The PDK used here is ASAP7 with modified .lib files: the timing, capacitance and power values were changed, while the .lef, .gds and wire RC files are unchanged. All results below are for the modified .lib, and differ from what the original PDK gives.

### src/rtl/lsu_dmem_master_if.sv
// ---------------------------------------------------------------------------
// lsu_dmem_master_if: core-side request/response and data-memory bus signals
// Revision 1.0
// ---------------------------------------------------------------------------
`default_nettype none

interface lsu_dmem_master_if;
  logic        lsu_req;
  logic        lsu_we;
  logic [2:0]  lsu_funct3;
  logic [31:0] lsu_addr;
  logic [31:0] lsu_wdata;
  logic        lsu_busy;
  logic        lsu_done;
  logic        lsu_err;
  logic [31:0] lsu_rdata;
  logic        data_wren;
  logic [31:0] dmem_addr;
  logic [31:0] dmem_data_in;
  logic [31:0] dmem_data_out;

  modport master (
    input  lsu_req, lsu_we, lsu_funct3, lsu_addr, lsu_wdata, dmem_data_out,
    output lsu_busy, lsu_done, lsu_err, lsu_rdata, data_wren, dmem_addr, dmem_data_in
  );

  modport slave (
    output lsu_req, lsu_we, lsu_funct3, lsu_addr, lsu_wdata, dmem_data_out,
    input  lsu_busy, lsu_done, lsu_err, lsu_rdata, data_wren, dmem_addr, dmem_data_in
  );
endinterface

`default_nettype wire

### src/rtl/lsu_dmem_master.sv
// ---------------------------------------------------------------------------
// lsu_dmem_master: RV32I byte/half/word load-store unit with RMW sub-word stores
// Revision 1.0
// ---------------------------------------------------------------------------
`default_nettype none

module lsu_dmem_master #(
  parameter int DMEM_WORDS  = 1024,
  parameter bit CHECK_RANGE = 1'b1
) (
  input logic               clk,
  input logic               rst,
  lsu_dmem_master_if.master bus
);

  typedef enum logic [2:0] {
    IDLE   = 3'd0,
    LOAD   = 3'd1,
    RMW_RD = 3'd2,
    WRITE  = 3'd3,
    DONE   = 3'd4
  } state_t;

  state_t      state;
  logic [2:0]  funct3_q;
  logic [31:0] addr_q;
  logic [31:0] wdata_q;
  logic [31:0] merge_q;
  logic [31:0] rdata_q;
  logic        busy_q;
  logic        done_q;
  logic        err_q;
  logic        wren_q;

  logic        req_illegal;
  logic        req_misaligned;
  logic        req_out_of_range;
  logic        req_error;
  logic [7:0]  ld_byte;
  logic [15:0] ld_half;
  logic [31:0] load_val;
  logic [31:0] merge_val;

  // Request qualification works on the live inputs so the error path reaches DONE in one cycle.
  always_comb begin
    if (bus.lsu_we) begin
      req_illegal = (bus.lsu_funct3 > 3'd2);
    end else begin
      req_illegal = (bus.lsu_funct3 == 3'd3) || (bus.lsu_funct3[2:1] == 2'b11);
    end
    case (bus.lsu_funct3[1:0])
      2'd1:    req_misaligned = bus.lsu_addr[0];
      2'd2:    req_misaligned = (bus.lsu_addr[1:0] != 2'b00);
      default: req_misaligned = 1'b0;
    endcase
    req_out_of_range = CHECK_RANGE &&
                       ({2'b00, bus.lsu_addr[31:2]} >= $unsigned(DMEM_WORDS));
    req_error = req_illegal || req_misaligned || req_out_of_range;
  end

  always_comb begin
    ld_byte = bus.dmem_data_out[{addr_q[1:0], 3'b000} +: 8];
    ld_half = bus.dmem_data_out[{addr_q[1], 4'b0000} +: 16];
    case (funct3_q)
      3'd0:    load_val = {{24{ld_byte[7]}}, ld_byte};
      3'd1:    load_val = {{16{ld_half[15]}}, ld_half};
      3'd4:    load_val = {24'd0, ld_byte};
      3'd5:    load_val = {16'd0, ld_half};
      default: load_val = bus.dmem_data_out;
    endcase
  end

  always_comb begin
    merge_val = bus.dmem_data_out;
    if (funct3_q[0]) begin
      merge_val[{addr_q[1], 4'b0000} +: 16] = wdata_q[15:0];
    end else begin
      merge_val[{addr_q[1:0], 3'b000} +: 8] = wdata_q[7:0];
    end
  end

  always_ff @(posedge clk) begin
    if (rst) begin
      state    <= IDLE;
      funct3_q <= 3'd0;
      addr_q   <= 32'd0;
      wdata_q  <= 32'd0;
      merge_q  <= 32'd0;
      rdata_q  <= 32'd0;
      busy_q   <= 1'b0;
      done_q   <= 1'b0;
      err_q    <= 1'b0;
      wren_q   <= 1'b0;
    end else begin
      case (state)
        IDLE: begin
          if (bus.lsu_req) begin
            funct3_q <= bus.lsu_funct3;
            addr_q   <= bus.lsu_addr;
            wdata_q  <= bus.lsu_wdata;
            busy_q   <= 1'b1;
            if (req_error) begin
              state  <= DONE;
              done_q <= 1'b1;
              err_q  <= 1'b1;
            end else if (!bus.lsu_we) begin
              state <= LOAD;
            end else if (bus.lsu_funct3[1:0] == 2'd2) begin
              state  <= WRITE;
              wren_q <= 1'b1;
            end else begin
              state <= RMW_RD;
            end
          end
        end
        LOAD: begin
          rdata_q <= load_val;
          done_q  <= 1'b1;
          state   <= DONE;
        end
        RMW_RD: begin
          merge_q <= merge_val;
          wren_q  <= 1'b1;
          state   <= WRITE;
        end
        WRITE: begin
          wren_q <= 1'b0;
          done_q <= 1'b1;
          state  <= DONE;
        end
        DONE: begin
          done_q <= 1'b0;
          err_q  <= 1'b0;
          busy_q <= 1'b0;
          state  <= IDLE;
        end
        default: begin
          done_q <= 1'b0;
          err_q  <= 1'b0;
          busy_q <= 1'b0;
          wren_q <= 1'b0;
          state  <= IDLE;
        end
      endcase
    end
  end

  assign bus.lsu_busy     = busy_q;
  assign bus.lsu_done     = done_q;
  assign bus.lsu_err      = err_q;
  assign bus.lsu_rdata    = rdata_q;
  // Gating with rst keeps a reset that lands in WRITE from committing the word.
  assign bus.data_wren    = wren_q & ~rst;
  assign bus.dmem_addr    = {addr_q[31:2], 2'b00};
  assign bus.dmem_data_in = (funct3_q[1:0] == 2'd2) ? wdata_q : merge_q;

endmodule

`default_nettype wire

### src/flat_wrapper.sv
// flat-port wrapper written by rule: the top's interface ports become plain ports
module lsu_dmem_master_flat 
#(
  parameter int DMEM_WORDS  = 1024,
  parameter bit CHECK_RANGE = 1'b1
)
  (clk, rst, bus_lsu_req, bus_lsu_we, bus_lsu_funct3, bus_lsu_addr, bus_lsu_wdata, bus_dmem_data_out, bus_lsu_busy, bus_lsu_done, bus_lsu_err, bus_lsu_rdata, bus_data_wren, bus_dmem_addr, bus_dmem_data_in);
  lsu_dmem_master_if bus_i ();
  input logic clk;
  input logic rst;
  input wire logic [$bits(bus_i.lsu_req)-1:0] bus_lsu_req;
  input wire logic [$bits(bus_i.lsu_we)-1:0] bus_lsu_we;
  input wire logic [$bits(bus_i.lsu_funct3)-1:0] bus_lsu_funct3;
  input wire logic [$bits(bus_i.lsu_addr)-1:0] bus_lsu_addr;
  input wire logic [$bits(bus_i.lsu_wdata)-1:0] bus_lsu_wdata;
  input wire logic [$bits(bus_i.dmem_data_out)-1:0] bus_dmem_data_out;
  output wire logic [$bits(bus_i.lsu_busy)-1:0] bus_lsu_busy;
  output wire logic [$bits(bus_i.lsu_done)-1:0] bus_lsu_done;
  output wire logic [$bits(bus_i.lsu_err)-1:0] bus_lsu_err;
  output wire logic [$bits(bus_i.lsu_rdata)-1:0] bus_lsu_rdata;
  output wire logic [$bits(bus_i.data_wren)-1:0] bus_data_wren;
  output wire logic [$bits(bus_i.dmem_addr)-1:0] bus_dmem_addr;
  output wire logic [$bits(bus_i.dmem_data_in)-1:0] bus_dmem_data_in;
  assign bus_i.lsu_req = bus_lsu_req;
  assign bus_i.lsu_we = bus_lsu_we;
  assign bus_i.lsu_funct3 = bus_lsu_funct3;
  assign bus_i.lsu_addr = bus_lsu_addr;
  assign bus_i.lsu_wdata = bus_lsu_wdata;
  assign bus_i.dmem_data_out = bus_dmem_data_out;
  assign bus_lsu_busy = bus_i.lsu_busy;
  assign bus_lsu_done = bus_i.lsu_done;
  assign bus_lsu_err = bus_i.lsu_err;
  assign bus_lsu_rdata = bus_i.lsu_rdata;
  assign bus_data_wren = bus_i.data_wren;
  assign bus_dmem_addr = bus_i.dmem_addr;
  assign bus_dmem_data_in = bus_i.dmem_data_in;
  lsu_dmem_master #(.DMEM_WORDS(DMEM_WORDS), .CHECK_RANGE(CHECK_RANGE)) u_core (.clk(clk), .rst(rst), .bus(bus_i));
endmodule
### config.mk
export PLATFORM = asap7
export DESIGN_NAME = lsu_dmem_master_flat
export DESIGN_NICKNAME = d
export VERILOG_FILES = /design/src/rtl/lsu_dmem_master_if.sv /design/src/rtl/lsu_dmem_master.sv /design/src/flat_wrapper.sv
export SDC_FILE = /design/constraint.sdc
export NUM_CORES = 1
export LEC_CHECK = 0
export BC_NLDM_LIB_FILES = /design/modified/asap7sc7p5t_AO_RVT_FF_nldm_211120.lib /design/modified/asap7sc7p5t_INVBUF_RVT_FF_nldm_220122.lib /design/modified/asap7sc7p5t_OA_RVT_FF_nldm_211120.lib /design/modified/asap7sc7p5t_SIMPLE_RVT_FF_nldm_211120.lib /design/modified/asap7sc7p5t_SEQ_RVT_FF_nldm_220123.lib
export BUFFER_PORTS_ARGS = -buffer_cell BUFx2_ASAP7_75t_R
export CORE_ASPECT_RATIO = 0.9
export CORE_UTILIZATION = 35
export CORNER = BC
export CTS_CLUSTER_SIZE = 30
export DETAILED_ROUTE_END_ITERATION = 7
export HOLD_SLACK_MARGIN = 2.0
export PLACE_DENSITY = 0.63
export SYNTH_ARGS = -nofsm -noshare
export SYNTH_HDL_FRONTEND = slang
export SYNTH_SLANG_ARGS = --single-unit
### constraint.sdc
# times in ps, capacitances in fF
create_clock -name clk -period 370 [get_ports clk]
set_input_delay 55.5 -clock clk [delete_from_list [all_inputs] [get_ports clk]]
set_output_delay 55.5 -clock clk [all_outputs]
set_load 2 [all_outputs]
### asap7_excerpts/config.mk
# Some lines of asap7/config.mk
# The design's config.mk overrides what is set with ?=.
export DONT_USE_CELLS          = *x1p*_ASAP7* *xp*_ASAP7*
export DONT_USE_CELLS          += SDF* ICG*
export IO_PLACER_H             ?= M4
export IO_PLACER_V             ?= M5
export MIN_ROUTING_LAYER       ?= M2
export MIN_CLK_ROUTING_LAYER   ?= M4
export MAX_ROUTING_LAYER       ?= M7
### asap7_excerpts/tech.lef
# Some lines of asap7/lef/asap7_tech_1x_201209.lef
LAYER M2
  TYPE ROUTING ;
  DIRECTION HORIZONTAL ;
  WIDTH 0.018 ;
  PITCH 0.045 0.036 ;
END M2
LAYER M3
  TYPE ROUTING ;
  DIRECTION VERTICAL ;
  PITCH 0.036 ;
  WIDTH 0.018 ;
END M3
LAYER M4
  TYPE ROUTING ;
  DIRECTION HORIZONTAL ;
  PITCH 0.048 ;
  WIDTH 0.024 ;
END M4
LAYER M5
  TYPE ROUTING ;
  DIRECTION VERTICAL ;
  PITCH 0.048 ;
  WIDTH 0.024 ;
END M5
LAYER M6
  TYPE ROUTING ;
  DIRECTION HORIZONTAL ;
  PITCH 0.064 ;
  WIDTH 0.032 ;
END M6
LAYER M7
  TYPE ROUTING ;
  DIRECTION VERTICAL ;
  PITCH 0.064 ;
  WIDTH 0.032 ;
  TYPE ROUTING ;
  DIRECTION VERTICAL ;
END M7
# Some lines of asap7/lef/asap7sc7p5t_28_R_1x_220121a.lef
SITE asap7sc7p5t
  CLASS CORE ;
  SIZE 0.054 BY 0.270 ;
END asap7sc7p5t
### asap7_excerpts/setRC.tcl
# Some lines of asap7/setRC.tcl
# Resistance in kohm and capacitance in fF, per um of wire. Final timing uses extracted values instead.
set_layer_rc -layer M2 -resistance 4.62311E-02 -capacitance 1.84542E-01
set_layer_rc -layer M3 -resistance 3.63251E-02 -capacitance 1.53955E-01
set_layer_rc -layer M4 -resistance 2.03083E-02 -capacitance 1.89434E-01
set_layer_rc -layer M5 -resistance 1.93005E-02 -capacitance 1.71593E-01
set_layer_rc -layer M6 -resistance 1.18619E-02 -capacitance 1.76146E-01
set_layer_rc -layer M7 -resistance 1.25311E-02 -capacitance 1.47030E-01
set_wire_rc -signal -resistance 3.23151E-02 -capacitance 1.73323E-01
set_wire_rc -clock -resistance 5.13971E-02 -capacitance 1.44549E-01
### asap7_excerpts/modified/cells.lib
/* modified .lib (not the original values) */
/* Excerpt of the modified library that the flow read. It holds, for a selection of cell families,
   the type with the most total area after synthesis (run 1). It also covers part of the worst setup
   path after layout (run 1). Delay tables are given for some arcs of that path, cut to the rows and
   columns near its slews and loads. The other tables are samples, cut to their first index points.
   All files have the units and conditions of the first. Everything else is left out. */
/* /design/modified/asap7sc7p5t_AO_RVT_FF_nldm_211120.lib (modified) */
library (asap7sc7p5t_AO_RVT_FF_nldm_211120) {
  delay_model : table_lookup;
  capacitive_load_unit (1,ff);
  leakage_power_unit : "1pW";
  time_unit : "1ps";
  voltage_unit : "1V";
  nom_voltage : 0.77;
  lu_table_template (delay_template_7x7_x1) {
    variable_1 : input_net_transition;
    variable_2 : total_output_net_capacitance;
  }
  cell (AOI211x1_ASAP7_75t_R) {
    area : 0.17496;
    leakage_power () {
      value : 41.9963;
    }
    pin (Y) {
      direction : output;
      function : "(!A1 * !B * !C) + (!A2 * !B * !C)";
    }
    pin (A1) {
      direction : input;
      capacitance : 0.989032;
      rise_capacitance : 0.979668;
      fall_capacitance : 0.989032;
    }
    pin (A2) {
      direction : input;
      capacitance : 1.07676;
      rise_capacitance : 1.05968;
      fall_capacitance : 1.07676;
    }
    pin (B) {
      direction : input;
      capacitance : 1.05308;
      rise_capacitance : 1.03546;
      fall_capacitance : 1.05308;
    }
    pin (C) {
      direction : input;
      capacitance : 1.14445;
      rise_capacitance : 1.14445;
      fall_capacitance : 1.14267;
    }
  }
  cell (AOI21x1_ASAP7_75t_R) {
    area : 0.11664;
    pin (Y) {
      direction : output;
      function : "(!A1 * !B) + (!A2 * !B)";
      timing () {
        related_pin : "A2";
        timing_sense : negative_unate;
        timing_type : combinational;
        cell_fall (delay_template_7x7_x1) {
          index_1 ("40, 80, 160");
          index_2 ("0.36, 0.72, 1.44");
          values ( \
            "6.51728, 7.42042, 9.08809", \
            "7.86317, 9.01364, 11.1635", \
            "9.20619, 10.7421, 13.57" \
          );
        }
      }
    }
    pin (A1) {
      direction : input;
      capacitance : 1.33897;
      rise_capacitance : 1.32114;
      fall_capacitance : 1.33897;
    }
    pin (A2) {
      direction : input;
      capacitance : 1.17695;
      rise_capacitance : 1.17595;
      fall_capacitance : 1.17695;
    }
    pin (B) {
      direction : input;
      capacitance : 1.34095;
      rise_capacitance : 1.34095;
      fall_capacitance : 1.33826;
    }
  }
}
/* /design/modified/asap7sc7p5t_INVBUF_RVT_FF_nldm_220122.lib (modified) */
library (asap7sc7p5t_INVBUF_RVT_FF_nldm_211120) {
  lu_table_template (delay_template_7x7_x1) {
    variable_1 : input_net_transition;
    variable_2 : total_output_net_capacitance;
  }
  power_lut_template (power_template_7x7_x1) {
    variable_1 : input_transition_time;
    variable_2 : total_output_net_capacitance;
  }
  cell (BUFx2_ASAP7_75t_R) {
    area : 0.0729;
    leakage_power () {
      value : 72.1922;
    }
    pin (Y) {
      direction : output;
      function : "A";
      timing () {
        related_pin : "A";
        timing_sense : positive_unate;
        timing_type : combinational;
        cell_fall (delay_template_7x7_x1) {
          index_1 ("10, 20");
          index_2 ("1.44, 2.88");
          values ( \
            "8.41848, 9.65726", \
            "10.1688, 11.4125" \
          );
        }
      }
      internal_power () {
        related_pin : "A";
        rise_power (power_template_7x7_x1) {
          index_1 ("5, 10, 20");
          index_2 ("1.44, 2.88");
          values ( \
            "0.310924, 0.325113", \
            "0.301617, 0.313972", \
            "0.293715, 0.302347" \
          );
        }
      }
    }
    pin (A) {
      direction : input;
      capacitance : 0.525108;
      rise_capacitance : 0.525108;
      fall_capacitance : 0.524802;
    }
  }
  cell (BUFx3_ASAP7_75t_R) {
    area : 0.08748;
    pin (Y) {
      direction : output;
      function : "A";
      timing () {
        related_pin : "A";
        timing_sense : positive_unate;
        timing_type : combinational;
        cell_rise (delay_template_7x7_x1) {
          index_1 ("40, 80");
          index_2 ("11.52, 23.04, 46.08");
          values ( \
            "16.4735, 22.2089, 33.6419", \
            "19.1776, 24.9474, 36.3831" \
          );
        }
      }
    }
    pin (A) {
      direction : input;
      capacitance : 0.631097;
      rise_capacitance : 0.630963;
      fall_capacitance : 0.631097;
    }
  }
  cell (INVx1_ASAP7_75t_R) {
    area : 0.04374;
    leakage_power () {
      value : 32.29;
    }
    pin (Y) {
      direction : output;
      function : "!A";
      timing () {
        related_pin : "A";
        timing_sense : negative_unate;
        timing_type : combinational;
        cell_rise (delay_template_7x7_x1) {
          index_1 ("5, 10");
          index_2 ("0.72, 1.44");
          values ( \
            "3.75808, 5.18704", \
            "4.82754, 6.40386" \
          );
        }
      }
    }
    pin (A) {
      direction : input;
      capacitance : 0.622182;
      rise_capacitance : 0.622147;
      fall_capacitance : 0.622182;
    }
  }
}
/* /design/modified/asap7sc7p5t_OA_RVT_FF_nldm_211120.lib (modified) */
library (asap7sc7p5t_OA_RVT_FF_nldm_211120) {
  lu_table_template (delay_template_7x7_x1) {
    variable_1 : input_net_transition;
    variable_2 : total_output_net_capacitance;
  }
  power_lut_template (power_template_7x7_x1) {
    variable_1 : input_transition_time;
    variable_2 : total_output_net_capacitance;
  }
  cell (OA211x2_ASAP7_75t_R) {
    area : 0.11664;
    leakage_power () {
      value : 110.969;
    }
    pin (Y) {
      direction : output;
      function : "(A1 * B * C) + (A2 * B * C)";
      timing () {
        related_pin : "A1";
        timing_sense : positive_unate;
        timing_type : combinational;
        cell_rise (delay_template_7x7_x1) {
          index_1 ("5, 10");
          index_2 ("1.44, 2.88");
          values ( \
            "16.068, 18.4621", \
            "17.2463, 19.561" \
          );
        }
      }
      internal_power () {
        related_pin : "C";
        when : "(!A1 * A2 * B)";
        rise_power (power_template_7x7_x1) {
          index_1 ("5, 10, 20");
          index_2 ("1.44, 2.88");
          values ( \
            "0.261221, 0.26805", \
            "0.258798, 0.265396", \
            "0.255792, 0.261365" \
          );
        }
      }
    }
    pin (A1) {
      direction : input;
      capacitance : 0.508696;
      rise_capacitance : 0.504441;
      fall_capacitance : 0.508696;
    }
    pin (A2) {
      direction : input;
      capacitance : 0.536194;
      rise_capacitance : 0.535863;
      fall_capacitance : 0.536194;
    }
    pin (B) {
      direction : input;
      capacitance : 0.410796;
      rise_capacitance : 0.410796;
      fall_capacitance : 0.404474;
    }
    pin (C) {
      direction : input;
      capacitance : 0.420425;
      rise_capacitance : 0.420425;
      fall_capacitance : 0.412793;
    }
  }
}
/* /design/modified/asap7sc7p5t_SIMPLE_RVT_FF_nldm_211120.lib (modified) */
library (asap7sc7p5t_SIMPLE_RVT_FF_nldm_250407) {
  lu_table_template (delay_template_7x7) {
    variable_1 : input_net_transition;
    variable_2 : total_output_net_capacitance;
  }
  cell (AND3x1_ASAP7_75t_R) {
    area : 0.08748;
    cell_leakage_power : 79.9581;
    leakage_power () {
      value : 79.9581;
    }
    pin (Y) {
      direction : output;
      function : "(A * B * C)";
      timing () {
        related_pin : "A";
        timing_sense : positive_unate;
        timing_type : combinational;
        cell_rise (delay_template_7x7) {
          index_1 ("5, 10, 20");
          index_2 ("0.72, 1.44");
          values ( \
            "8.33789, 9.69301", \
            "9.0026, 10.3502", \
            "10.3202, 11.6749" \
          );
        }
      }
    }
    pin (A) {
      direction : input;
      capacitance : 0.836252;
      rise_capacitance : 0.8351;
      fall_capacitance : 0.836252;
    }
    pin (B) {
      direction : input;
      capacitance : 0.783932;
      rise_capacitance : 0.783932;
      fall_capacitance : 0.769633;
    }
    pin (C) {
      direction : input;
      capacitance : 0.826134;
      rise_capacitance : 0.826134;
      fall_capacitance : 0.810852;
    }
  }
  cell (NAND2x1_ASAP7_75t_R) {
    area : 0.08748;
    cell_leakage_power : 71.5623;
    leakage_power () {
      value : 71.5623;
    }
    pin (Y) {
      direction : output;
      function : "(!A) + (!B)";
      timing () {
        related_pin : "A";
        timing_sense : negative_unate;
        timing_type : combinational;
        cell_rise (delay_template_7x7) {
          index_1 ("40, 80, 160");
          index_2 ("11.52, 23.04");
          values ( \
            "37.5267, 60.8977", \
            "48.3437, 71.8235", \
            "65.3432, 93.3171" \
          );
        }
      }
    }
    pin (A) {
      direction : input;
      capacitance : 1.26241;
      rise_capacitance : 1.26241;
      fall_capacitance : 1.22301;
    }
    pin (B) {
      direction : input;
      capacitance : 1.26424;
      rise_capacitance : 1.26236;
      fall_capacitance : 1.26424;
    }
  }
  cell (NOR2x1_ASAP7_75t_R) {
    area : 0.08748;
    cell_leakage_power : 58.7173;
    leakage_power () {
      value : 58.7173;
    }
    pin (Y) {
      direction : output;
      function : "(!A * !B)";
      timing () {
        related_pin : "A";
        timing_sense : negative_unate;
        timing_type : combinational;
        cell_rise (delay_template_7x7) {
          index_1 ("5, 10, 20");
          index_2 ("0.72, 1.44");
          values ( \
            "4.66781, 5.96741", \
            "5.50625, 6.84733", \
            "6.58643, 8.18536" \
          );
        }
      }
    }
    pin (A) {
      direction : input;
      capacitance : 1.41627;
      rise_capacitance : 1.36858;
      fall_capacitance : 1.41627;
    }
    pin (B) {
      direction : input;
      capacitance : 1.43545;
      rise_capacitance : 1.43545;
      fall_capacitance : 1.4329;
    }
  }
  cell (OR4x1_ASAP7_75t_R) {
    area : 0.10206;
    cell_leakage_power : 54.6321;
    leakage_power () {
      value : 54.6321;
    }
    pin (Y) {
      direction : output;
      function : "(A) + (B) + (C) + (D)";
      timing () {
        related_pin : "A";
        timing_sense : positive_unate;
        timing_type : combinational;
        cell_rise (delay_template_7x7) {
          index_1 ("5, 10");
          index_2 ("0.72, 1.44, 2.88");
          values ( \
            "7.24975, 8.74663, 11.5539", \
            "8.28562, 9.7843, 12.5998" \
          );
        }
      }
    }
    pin (A) {
      direction : input;
      capacitance : 0.873717;
      rise_capacitance : 0.873717;
      fall_capacitance : 0.871655;
    }
    pin (B) {
      direction : input;
      capacitance : 0.816148;
      rise_capacitance : 0.800852;
      fall_capacitance : 0.816148;
    }
    pin (C) {
      direction : input;
      capacitance : 0.814404;
      rise_capacitance : 0.797556;
      fall_capacitance : 0.814404;
    }
    pin (D) {
      direction : input;
      capacitance : 0.838489;
      rise_capacitance : 0.820171;
      fall_capacitance : 0.838489;
    }
  }
  cell (TIELOx1_ASAP7_75t_R) {
    area : 0.04374;
    cell_leakage_power : 1.26447;
    leakage_power () {
      value : 1.26447;
    }
    pin (L) {
      direction : output;
      function : "0";
    }
  }
}
/* /design/modified/asap7sc7p5t_SEQ_RVT_FF_nldm_220123.lib (modified) */
library (asap7sc7p5t_SEQ_RVT_FF_nldm_220123) {
  lu_table_template (delay_template_7x7) {
    variable_1 : input_net_transition;
    variable_2 : total_output_net_capacitance;
  }
  power_lut_template (passive_power_template_7x1) {
    variable_1 : input_transition_time;
  }
  cell (DFFHQNx1_ASAP7_75t_R) {
    area : 0.2916;
    leakage_power () {
      value : 227.554;
    }
    pin (QN) {
      direction : output;
      function : "IQN";
      timing () {
        related_pin : "CLK";
        timing_sense : non_unate;
        timing_type : rising_edge;
        cell_fall (delay_template_7x7) {
          index_1 ("5, 10, 20");
          index_2 ("11.52, 23.04");
          values ( \
            "53.4665, 75.8176", \
            "54.7079, 77.0723", \
            "56.9572, 79.2978" \
          );
        }
      }
    }
    pin (CLK) {
      direction : input;
      capacitance : 0.615972;
      rise_capacitance : 0.61059;
      fall_capacitance : 0.615972;
      internal_power () {
        when : "(!D * !QN)";
        fall_power (passive_power_template_7x1) {
          index_1 ("5, 10");
          values ( \
            "0.722639, 0.716806" \
          );
        }
      }
    }
    pin (D) {
      direction : input;
      capacitance : 0.733193;
      rise_capacitance : 0.733193;
      fall_capacitance : 0.730722;
    }
    ff (IQN,IQNN) {
      clocked_on : "CLK";
      next_state : "!D";
    }
  }
}
# results with the modified .lib
# The excerpt's cells in the synthesized netlist (run 1)
# synth_cell_usage
lib_cell	n	area_um2
DFFHQNx1	138	40.241
OA211x2	97	11.314
BUFx2	102	7.436
NAND2x1	64	5.599
AOI211x1	29	5.074
AOI21x1	40	4.666
INVx1	103	4.505
AND3x1	50	4.374
OR4x1	7	0.714
NOR2x1	8	0.700
BUFx3	6	0.525
TIELOx1	1	0.044
other types (21)	202	23.620
total	847	108.811

# Slew, load and delay along the final worst setup path (run 1)
# Extracted parasitics: loads include the wires, and delays are computed at the effective capacitance, not at the whole load.
# layout_path_start
kind	register -> output
launch_clock_arrival_ps	32.3
# layout_path_arcs
lib_cell	pins	edges	input_wire_delay_ps	in_slew_ps	fanout	load_cap_fF	arc_delay_ps	t_out_ps
DFFHQNx1	CLK -> QN	rise -> fall	0.0	7.8	25	20.43	67.2	99.5
NAND2x1	A -> Y	fall -> rise	0.7	98.0	11	12.74	54.1	154.3
BUFx3	A -> Y	rise -> rise	1.8	75.0	23	31.03	19.2	175.2
AOI21x1	A2 -> Y	rise -> fall	17.6	65.1	1	0.65	8.2	201.1
BUFx2	A -> Y	fall -> fall	0.1	11.2	1	2.12	9.1	210.2
# layout_capture
arrival_ps	210.4
required_ps	314.5
slack_ps	104.1

# results with the modified .lib
==> results of run 1 <==
-- state kept, by name, indices dropped and copies added, names as in the netlist --
register              cells
u_core.merge_q           32
u_core.bus.lsu_err        1
u_core.wdata_q           32
u_core.funct3_q           3
u_core.state              3
u_core.bus.lsu_rdata     32
u_core.bus.lsu_done       1
u_core.bus.lsu_busy       1
u_core.wren_q             1
u_core.addr_q            32
-- metrics by stage --
step | total power [W] | hold WS (ps) | cell area (um^2)
2_1_floorplan | 0.000887 | 30.9 | 109
3_3_place_gp | 0.000955 | 32.1 | 119
3_5_place_dp | 0.000956 | 32.2 | 119
4_1_cts | 0.00183 | 32.3 | 127
5_1_grt | 0.00186 | 33.3 | 127
6_report | 0.00183 | 32.3 | 127
-- worst max-delay path by stage --
stage | start | end | slack, ps | depth (start not counted)
finish | u_core.funct3_q[0]$_SDFFE_PP0P_ | bus_dmem_data_in[3] | 104 | 4
global placement | u_core.funct3_q[0]$_SDFFE_PP0P_ | bus_dmem_data_in[0] | 143 | 4
global route | u_core.funct3_q[0]$_SDFFE_PP0P_ | bus_dmem_data_in[3] | 94 | 4
floorplan | bus_lsu_addr[22] | u_core.state[1]$_SDFFE_PP0P_ | 216 | 5
CTS | u_core.funct3_q[0]$_SDFFE_PP0P_ | bus_dmem_data_in[3] | 105 | 4
detailed placement | u_core.funct3_q[0]$_SDFFE_PP0P_ | bus_dmem_data_in[3] | 141 | 4
-- per-layer routing --
metal | track usage | up-vias
M1 | - | 3200
M2 | 0.216 | 4408
M3 | 0.162 | 614
M4 | 0.0398 | 137
M5 | 0.0294 | 0
M6 | 0 | 0
M7 | 0 | -
-- power breakdown --
group | leakage [nW] | switching (W) | internal [W] | total [W]
clock network | 5.20 | 0.000282 | 0.000598 | 0.000880
logic | 43.4 | 0.000162 | 0.000162 | 0.000324
registers | 33.9 | 0.0000273 | 0.000594 | 0.000621
total | 82.5 | 0.000471 | 0.00135 | 0.00182
-- cell usage in the layout, fill, tap and decap left out, drive strengths merged, types with 9 or more instances in the layout --
cell,count
AO221,15
OA21,45
AND3,50
NAND2,65
INV,111
OR4,9
OA211,97
AO21,57
BUF,231
AOI211,29
AOI21,40
DFFHQN,138
AOI221,23
AND2,19
-- kinds of logic (layout without fill, tap and decap cells) --
group                  after synthesis  after routing  synth area share
flip-flops                         138            138             0.370
AO/OA/AOI/OAI                      327            327             0.374
other                                1              2          0.000402
buffers and inverters              219            347             0.122
AND/OR/NAND/NOR                    162            162             0.133
-- cell type report --
type | count | share of cell area
timing repair buffer | 209 | 0.122
sequential | 138 | 0.318
multi-input combinational | 489 | 0.436
inverter | 106 | 0.0369
tie | 2 | 0.000690
clock inverter | 10 | 0.0167
clock buffer | 22 | 0.0422
tap | 122 | 0.0281
==> run_results.csv, run 1 <==
group,metric,value,unit
setup_path,critPathArrivalTime,210,ps
detailed_routing,route.top_layer_used,"M5",
clocking,htree_levels,4,
synth,synth_cell_types,33,
synth,netlist_top_cells_area,"DFFHQNx1 37%, OA211x2 10%, BUFx2 6.8%",
final_layout,nFillCells,1563,
place,hpwlAfterDp,2.13,mm
setup_path,crit_family,"flip-flops",
detailed_routing,vias_per_cell,7.61,
synth,ys_async_sr_fraction,0,
floorplanning,coreArea,305,um^2
setup_path,rrSetupSlack,132,ps
setup_path,slowest_stage,"DFFHQNx1",
setup_path,worstReg2RegEnd,"u_core.wdata_q[9]$_SDFFE_PP0P_",
final_layout,drive_gt1_frac,0.436,
setup_path,crit_chain,"NAND2x1 > BUFx3 > AOI21x1 > BUFx2",
detailed_routing,drtPass1Iterations,4,
setup_path,required,315,ps
sta,final-hold-violation-count,0,
final_layout,final_cells,1098,
global_routing,gr-total-overflow,0,
setup_path,path_class,"register to output pin",
setup_path,path_buf_inv,2,
place,portBuffers,200,
sta,tns,0,ps
place,place_congestion,0.565,
status,outcome,"finished clean",
clocking,ctsResizeCount,0,
pwr,p_leak,82.5,nW
setup_path,crit_path_end_kind,"output pin",
sta,fin_skew,2.19,ps
final_layout,area_delta_synth_final,16.5,%
clocking,clk_latency,32,ps
sta,setup_viol,0,
clocking,clock-root-buffer,"BUFx4",
synth,synthTopCellsByCount,"138 x DFFHQNx1, 103 x INVx1, 102 x BUFx2",
floorplanning,start_util,0.357,
clocking,numCtsBuffers,17,
worst_hold_path,hold_path_class,"register to register",
clocking,tritoncts,"done",
floorplanning,die_x,20.6,um
detailed_routing,routed-wl-m4,328,um
global_routing,grt_pass1_wl,4.35,mm
floorplanning,num_io_pins,203,
final_layout,seqCellArea,40.2,um^2
synth,yosysTopAreaCell,"DFFHQNx1",
synth,synth_top_area_frac,0.370,
detailed_routing,vias,8359,
sta,rsz0062_at_grt,"no",
detailed_routing,wl_m2,1.19,mm
setup_path,r2r.worst_path.cells,5,
worst_hold_path,hold_depth,1,
pwr,p_per_area,14400,nW/um^2
detailed_routing,drtIter0Drc,290,
clocking,hold_buffers,0,
job,drv_cap,0,
sta,fmax,3.76,GHz
synth,yosysMostFrequentCell,"DFFHQNx1",
detailed_routing,wl,2.92,mm
final_layout,diodes,0,
synth,synth_ff_type,"DFFHQNx1",
global_routing,grt_pass1_vias,7757,
synth,avgSynthCellArea,0.128,um^2
sta,slew_headroom,0.475,
clocking,cts_num_sinks,138,
clocking,cts_setup_buffers,0,
final_layout,final_core_util,0.415,
setup_path,setup.worst_path.start_class,"register",
setup_path,r2r-start,"u_core.state[1]$_SDFFE_PP0P_",
detailed_routing,wl_m3,1.26,mm
synth,synth_area,109,um^2
sta,finalCritPeriodShare,0.719,
sta,worst_pin_slew,168,ps
synth,ys_seq_area_frac,0.370,
final_layout,multiInputGateArea,55.3,um^2
place,place_inst,1066,
sta,fin_crit,266,ps
place,post-place-ws,141,ps
floorplanning,die_area,385,um^2
setup_path,slowest_delay,67,ps
worst_hold_path,hold_end,"u_core.bus.lsu_rdata[7]$_SDFFE_PP0P_",
detailed_routing,wl_per_cell,2.66,um
synth,yosysWarnings,1,
detailed_routing,antenna_left,0,
sta,slew_viol_final,0,
synth,synth_seq_cells,138,
pwr,ir_worst_vdd,4.92,mV
detailed_routing,drc,0,
worst_hold_path,min-delay-start,"u_core.bus.lsu_rdata[7]$_SDFFE_PP0P_",
global_routing,grt_start_max_net_pins,94,
final_layout,final_nets,1066,
clocking,clkTransAtPathRegs,8,ps
floorplanning,rows,61,
sta,fin_ws,104,ps
global_routing,grt_usage,0.0909,
clocking,cts.path.max_buffers,2,
setup_path,path_max_fanout,25,
floorplanning,dieHeight,18.7,um
synth,syn_inst,847,
Power figures use the tool's default switching activity.
==> run 2, diff against run 1 <==
- clock period: 370 -> 250 ps (I/O delays scaled with it)
# results with the modified .lib
==> run 2 against run 1 <==
  * Worst hold slack lost 15 ps
  * Register-to-register slack lost 68 ps
  * Core utilization is essentially flat
  * Die area is the same
  * Critical path depth grew 2
  * Sequential power grew 48%
  * Total power grew 42%
  * Clock skew is essentially flat
  * First-iteration DRC count shrank 9.7%
  * Critical endpoint is now bus_dmem_data_in[0]
  * Largest power group unchanged
==> run_results.csv, run 2 (synthesis results as in run 1) <==
group,metric,value,unit
clocking,cts_setup_buffers,0,
final_layout,final_nets,1074,
setup_path,r2r.worst_path.cells,6,
worst_hold_path,hold_end,"u_core.addr_q[4]$_SDFFE_PP0P_",
pwr,pwr-share-seq,0.353,
global_routing,gr-total-overflow,0,
sta,final-hold-violation-count,0,
setup_path,path_class,"register to output pin",
setup_path,rrSetupSlack,65,ps
detailed_routing,routed-wl-m4,337,um
pwr,p_sw_frac,0.271,
clocking,cts_num_sinks,138,
detailed_routing,wl_per_cell,2.67,um
job,drv_cap,0,
detailed_routing,wl_m3,1.25,mm
detailed_routing,drtPass1Iterations,4,
sta,fmax,4.99,GHz
floorplanning,dieHeight,18.7,um
detailed_routing,vias,8590,
floorplanning,die_area,385,um^2
place,place_inst,1074,
detailed_routing,drc,0,
final_layout,final_common_cell,"BUFx2",
final_layout,multiInputGateArea,55.3,um^2
setup_path,crit_family,"buffers and inverters",
detailed_routing,vias_per_cell,7.77,
setup_path,setup.worst_path.start_class,"register",
final_layout,final_cells,1106,
clocking,clock-root-buffer,"BUFx4",
detailed_routing,drtIter0Drc,262,
setup_path,slowest_stage,"DFFHQNx1",
floorplanning,die_x,20.6,um
final_layout,diodes,0,
setup_path,path_max_fanout,27,
worst_hold_path,min-delay-start,"bus_lsu_addr[4]",
sta,fin_skew,2.16,ps
setup_path,r2r-start,"u_core.addr_q[0]$_SDFFE_PP0P_",
setup_path,crit_path_end_kind,"output pin",
pwr,p_leak,82.8,nW
clocking,hold_buffers,0,
global_routing,grt_usage,0.0912,
final_layout,final_core_util,0.415,
detailed_routing,wl,2.95,mm
pwr,power.internal,0.00190,W
pwr,finalPower,0.00260,W
final_layout,area_delta_synth_final,16.4,%
pwr,combinationalPowerShare,0.187,
final_layout,seqCellArea,40.2,um^2
sta,setup_viol,0,
floorplanning,coreArea,305,um^2
place,hpwlAfterDp,2.14,mm
setup_path,crit_top_cell,"BUFx3",
setup_path,crit_chain,"BUFx3 > INVx2 > NAND2x1 > BUFx3 > AOI21x1 > BUFx2",
sta,tns,0,ps
detailed_routing,wl_m2,1.22,mm
clocking,cts.path.max_buffers,2,
place,place_congestion,0.561,
floorplanning,rows,61,
final_layout,layout_common_cells,"200 x BUFx2, 138 x DFFHQNx1, 105 x INVx1, 97 x OA211x2, 63 x NAND2x1",
global_routing,grt_pass1_vias,7658,
sta,slew_headroom,0.716,
clocking,ctsResizeCount,0,
final_layout,nFillCells,1532,
sta,rsz0062_at_grt,"no",
setup_path,worstReg2RegEnd,"u_core.bus.lsu_rdata[0]$_SDFFE_PP0P_",
setup_path,path_buf_inv,4,
clocking,htree_levels,4,
clocking,clkTransAtPathRegs,10,ps
final_layout,drive_gt1_frac,0.440,
setup_path,critPathArrivalTime,163,ps
clocking,numCtsBuffers,17,
pwr,clockPowerShare,0.461,
worst_hold_path,hold_path_class,"input port to register",
setup_path,required,213,ps
worst_hold_path,hold_depth,2,
floorplanning,num_io_pins,203,
sta,fin_crit,200,ps
clocking,clk_latency,33,ps
detailed_routing,antenna_left,0,
global_routing,grt_start_max_net_pins,57,
setup_path,slowest_delay,28,ps
status,outcome,"finished clean",
place,portBuffers,200,
global_routing,grt_pass1_wl,4.37,mm
pwr,p_switching,0.000704,W
sta,finalCritPeriodShare,0.801,
pwr,p_per_area,20500,nW/um^2
sta,worst_pin_slew,90.9,ps
floorplanning,start_util,0.357,
clocking,tritoncts,"done",
sta,slew_viol_final,0,
pwr,ir_worst_vdd,5.54,mV
## run 2: cell types whose count changed in the layout (fill, tap and decap cells not counted), sizes merged
cell     delta
INV         +3
CKINVDC     -1
BUF         +6
## run 2: worst max-delay path by stage
| stage | slack [ps] | from | cells past startpoint | endpoint |
|---|---|---|---|---|
| finish | 50 | u_core.funct3_q[1]$_SDFFE_PP0P_ | 6 | bus_dmem_data_in[0] |
| global route | 40 | u_core.funct3_q[1]$_SDFFE_PP0P_ | 6 | bus_dmem_data_in[0] |
| CTS | 51 | u_core.funct3_q[1]$_SDFFE_PP0P_ | 6 | bus_dmem_data_in[6] |
| detailed placement | 64 | u_core.addr_q[0]$_SDFFE_PP0P_ | 6 | u_core.bus.lsu_rdata[3]$_SDFFE_PP0P_ |
| global placement | 65 | u_core.addr_q[0]$_SDFFE_PP0P_ | 6 | u_core.bus.lsu_rdata[6]$_SDFFE_PP0P_ |
| floorplan | 114 | bus_lsu_addr[22] | 5 | u_core.state[1]$_SDFFE_PP0P_ |
## run 2: layout make-up
cell class	instances	share of cell area
clock inverter	12	0.0157
tap	122	0.0281
inverter	106	0.0369
clock buffer	20	0.0369
sequential	138	0.318
multi-input combinational	489	0.436
timing repair buffer	217	0.128
tie	2	0.000691
## run 2: routing by layer
layer / track usage / share of wire / up-vias
M7: 0 / 0 / -
M6: 0 / 0 / 0
M5: 0.0297 / 0.048 / 0
M4: 0.0393 / 0.11 / 134
M3: 0.160 / 0.42 / 576
M2: 0.221 / 0.41 / 4664
M1: - / - / 3216
## run 2: stage by stage
stage,hold slack (ps),cell area (um^2),setup slack [ps]
floorplan,30.9,109,114
global placement,32.1,120,65.4
detailed placement,32.4,120,64.4
CTS,15.4,127,51.4
global route,14.0,127,40.1
finish,17.7,127,49.8
## run 2: power by group through the flow
stage	clock, W	combinational, W	sequential, W
final	0.00120	0.000485	0.000917
after floorplan	0	0.000394	0.000920
after CTS	0.00121	0.000486	0.000918
after global placement	0	0.000484	0.000934
after global routing	0.00123	0.000505	0.000917
after detailed placement	0	0.000485	0.000934
==> run 3, diff against run 2 <==
- ABC_AREA: default -> 1
- clock period: 250 -> 200 ps (I/O delays scaled with it)
# results with the modified .lib
==> run 3 against run 2 <==
  * The run now ends with negative setup slack unresolved
  * Synthesized cell count grew 14%
  * Clock skew grew 1.5 ps
  * Sequential cell count is the same
  * Routed wire length grew 10%
  * First-iteration DRC count grew 11%
==> run_results.csv, run 3 <==
group,metric,value,unit
detailed_routing,antenna_left,0,
sta,finalCritPeriodShare,1.05,
detailed_routing,vias,9348,
detailed_routing,drc,0,
status,outcome,"complete, but fails checks",
worst_hold_path,hold_depth,3,
final_layout,area_delta_synth_final,17.7,%
floorplanning,dieHeight,19.3,um
synth,netlist_top_cells_area,"DFFHQNx1 35%, AO21x1 11%, AOI221x1 8.2%",
synth,synth_xor_area_frac,0,
clocking,htree_levels,4,
sta,worst_pin_slew,167,ps
synth,synth_area,117,um^2
clocking,cts_num_sinks,138,
setup_path,rrSetupSlack,32,ps
detailed_routing,wl_m2,1.33,mm
setup_path,r2r-start,"u_core.state[2]$_SDFFE_PP0P_",
detailed_routing,wl_per_cell,2.61,um
sta,final-hold-violation-count,0,
worst_hold_path,hold_path_class,"input port to register",
global_routing,grt_pass1_vias,8428,
synth,ys_async_sr_fraction,0,
synth,synth_compound_area_frac,0.379,
setup_path,setup.worst_path.start_class,"register",
pwr,ir_worst_vdd,9.49,mV
final_layout,layout_common_cells,"201 x BUFx2, 149 x AO21x1, 138 x DFFHQNx1, 133 x INVx1, 70 x OA211x2",
setup_path,critPathArrivalTime,180,ps
synth,ys_seq_area_frac,0.345,
detailed_routing,wl,3.25,mm
sta,setup_viol,14,
final_layout,final_core_util,0.421,
synth,yosysTopAreaCell,"DFFHQNx1",
sta,slew_headroom,0.478,
synth,yosysWarnings,1,
pwr,finalPower,0.00350,W
detailed_routing,routed-wl-m4,428,um
clocking,clkTransAtPathRegs,8,ps
synth,syn_inst,965,
clocking,numCtsBuffers,17,
place,portBuffers,200,
synth,synth_cell_types,27,
setup_path,slowest_stage,"DFFHQNx1",
global_routing,grt_start_max_net_pins,55,
setup_path,path_class,"register to output pin",
global_routing,grt_usage,0.0951,
synth,yosysMostFrequentCell,"AO21x1",
final_layout,final_cells,1244,
sta,fmax,4.76,GHz
sta,hold_ws,7.56,ps
synth,synth_ff_type,"DFFHQNx1",
floorplanning,die_area,410,um^2
setup_path,path_max_fanout,50,
setup_path,crit_path_end_kind,"output pin",
synth,synth_seq_cells,138,
detailed_routing,wl_m3,1.35,mm
setup_path,r2r.worst_path.cells,4,
synth,synth_comb_area_leader,"compound AO/OA/AOI/OAI gates",
clocking,clock-root-buffer,"BUFx4",
floorplanning,start_util,0.357,
clocking,cts.path.max_buffers,2,
final_layout,final_nets,1208,
floorplanning,die_x,21.2,um
place,hpwlAfterDp,2.43,mm
setup_path,path_buf_inv,4,
detailed_routing,vias_per_cell,7.51,
synth,synth_fa_ha_area_frac,0,
final_layout,final_common_cell,"BUFx2",
pwr,p_per_area,25500,nW/um^2
worst_hold_path,min-delay-start,"bus_dmem_data_out[13]",
sta,tns,-76.1,ps
floorplanning,coreArea,326,um^2
synth,synth_top_area_frac,0.345,
worst_hold_path,hold_end,"u_core.merge_q[13]$_SDFFE_PP0P_",
place,place_congestion,0.582,
setup_path,required,170,ps
sta,fin_skew,3.63,ps
synth,synthTopCellsByCount,"149 x AO21x1, 138 x DFFHQNx1, 134 x INVx1",
final_layout,drive_gt1_frac,0.359,
global_routing,grt_pass1_wl,4.82,mm
setup_path,slowest_delay,33,ps
job,drv_cap,0,
setup_path,crit_chain,"BUFx6f > INVx2 > BUFx12f > AND3x1 > AO21x1 > BUFx2",
clocking,clk_latency,34,ps
detailed_routing,drtPass1Iterations,4,
status,violations,"negative setup slack",
sta,fin_crit,210,ps
final_layout,nFillCells,1670,
clocking,tritoncts,"done",
final_layout,diodes,0,
setup_path,worstReg2RegEnd,"u_core.addr_q[6]$_SDFFE_PP0P_",
pwr,p_leak,90.1,nW
global_routing,gr-total-overflow,0,
floorplanning,num_io_pins,203,
synth,synth-simple-area-share,0.147,
floorplanning,rows,63,
sta,slew_viol_final,0,
place,place_inst,1208,
sta,fin_ws,-10.3,ps
detailed_routing,drtIter0Drc,292,
synth,avgSynthCellArea,0.121,um^2
setup_path,crit_family,"flip-flops",
-- run 3: cell count changes in the layout (fill, tap and decap cells not counted), sizes merged, moves of 20 or more --
cell,change
INV,+27
OA211,-27
AOI221,+24
OA21,-20
AO21,+92
AOI21,+24
OAI21,+25
AOI211,-29
-- run 3: logic make-up after synthesis --
family | count (synthesis)
AOI/OAI and AO/OA | 383
buffers and inverters | 250
DFF | 138
other | 1
and+or+nand+nor | 193
-- run 3: area by class of cell --
cell class / instances / area (um^2) / share of cell area
clock buffer: 23 / 5.79 / 0.0422
clock inverter: 9 / 1.95 / 0.0142
inverter: 137 / 6.17 / 0.0450
multi-input combinational: 576 / 61.3 / 0.447
sequential: 138 / 40.2 / 0.293
tap: 126 / 3.67 / 0.0268
tie: 2 / 0.0875 / 0.000638
timing repair buffer: 233 / 18.0 / 0.131
-- run 3: worst max-delay path by stage --
stage / cells after the start / from / slack, ps / to
2_1_floorplan: 6 / u_core.funct3_q[0]$_SDFFE_PP0P_ / 62 / bus_dmem_data_in[21]
3_3_place_gp: 9 / u_core.addr_q[1]$_SDFFE_PP0P_ / 44 / u_core.bus.lsu_rdata[21]$_SDFFE_PP0P_
3_5_place_dp: 9 / u_core.addr_q[1]$_SDFFE_PP0P_ / 42 / u_core.bus.lsu_rdata[20]$_SDFFE_PP0P_
4_1_cts: 6 / u_core.funct3_q[1]$_SDFFE_PP0P_ / 14 / bus_dmem_data_in[9]
5_1_grt: 6 / u_core.funct3_q[1]$_SDFFE_PP0P_ / -0.6 / bus_dmem_data_in[0]
6_report: 6 / u_core.funct3_q[1]$_SDFFE_PP0P_ / -10 / bus_dmem_data_in[0]
-- run 3: through the flow --
stage | area (um^2) | setup slack, ps
floorplan | 117 | 61.9
global route | 137 | -0.557
CTS | 137 | 13.6
finish | 137 | -10.3
global placement | 129 | 44.1
detailed placement | 129 | 42.4
-- run 3: tightest hold or removal path: cells and delay by family --
family,cells,cell delay (ps)
compound gates,2,14
buf+inv,1,7
-- run 3: repair_timing --
item                       CTS  global route
setup buffers                0             3
hold buffers                 0             0
resized for setup            0             7
setup endpoints to repair    0            23
-- run 3: power by group --
part	internal [W]	switching, W	total (W)	leakage [nW]
sequential	0.00110	0.0000322	0.00113	33.9
combinational	0.000297	0.000348	0.000646	50.7
clock	0.00119	0.000534	0.00173	5.51
-- run 3: metal layers --
| metal | global-route usage | vias up | share of wire |
|---|---|---|---|
| M1 | - | 3553 | - |
| M2 | 0.232 | 4985 | 0.41 |
| M3 | 0.160 | 685 | 0.41 |
| M4 | 0.0487 | 120 | 0.13 |
| M5 | 0.0289 | 5 | 0.042 |
| M6 | 0 | 0 | 0.00062 |
| M7 | 0 | - | 0 |
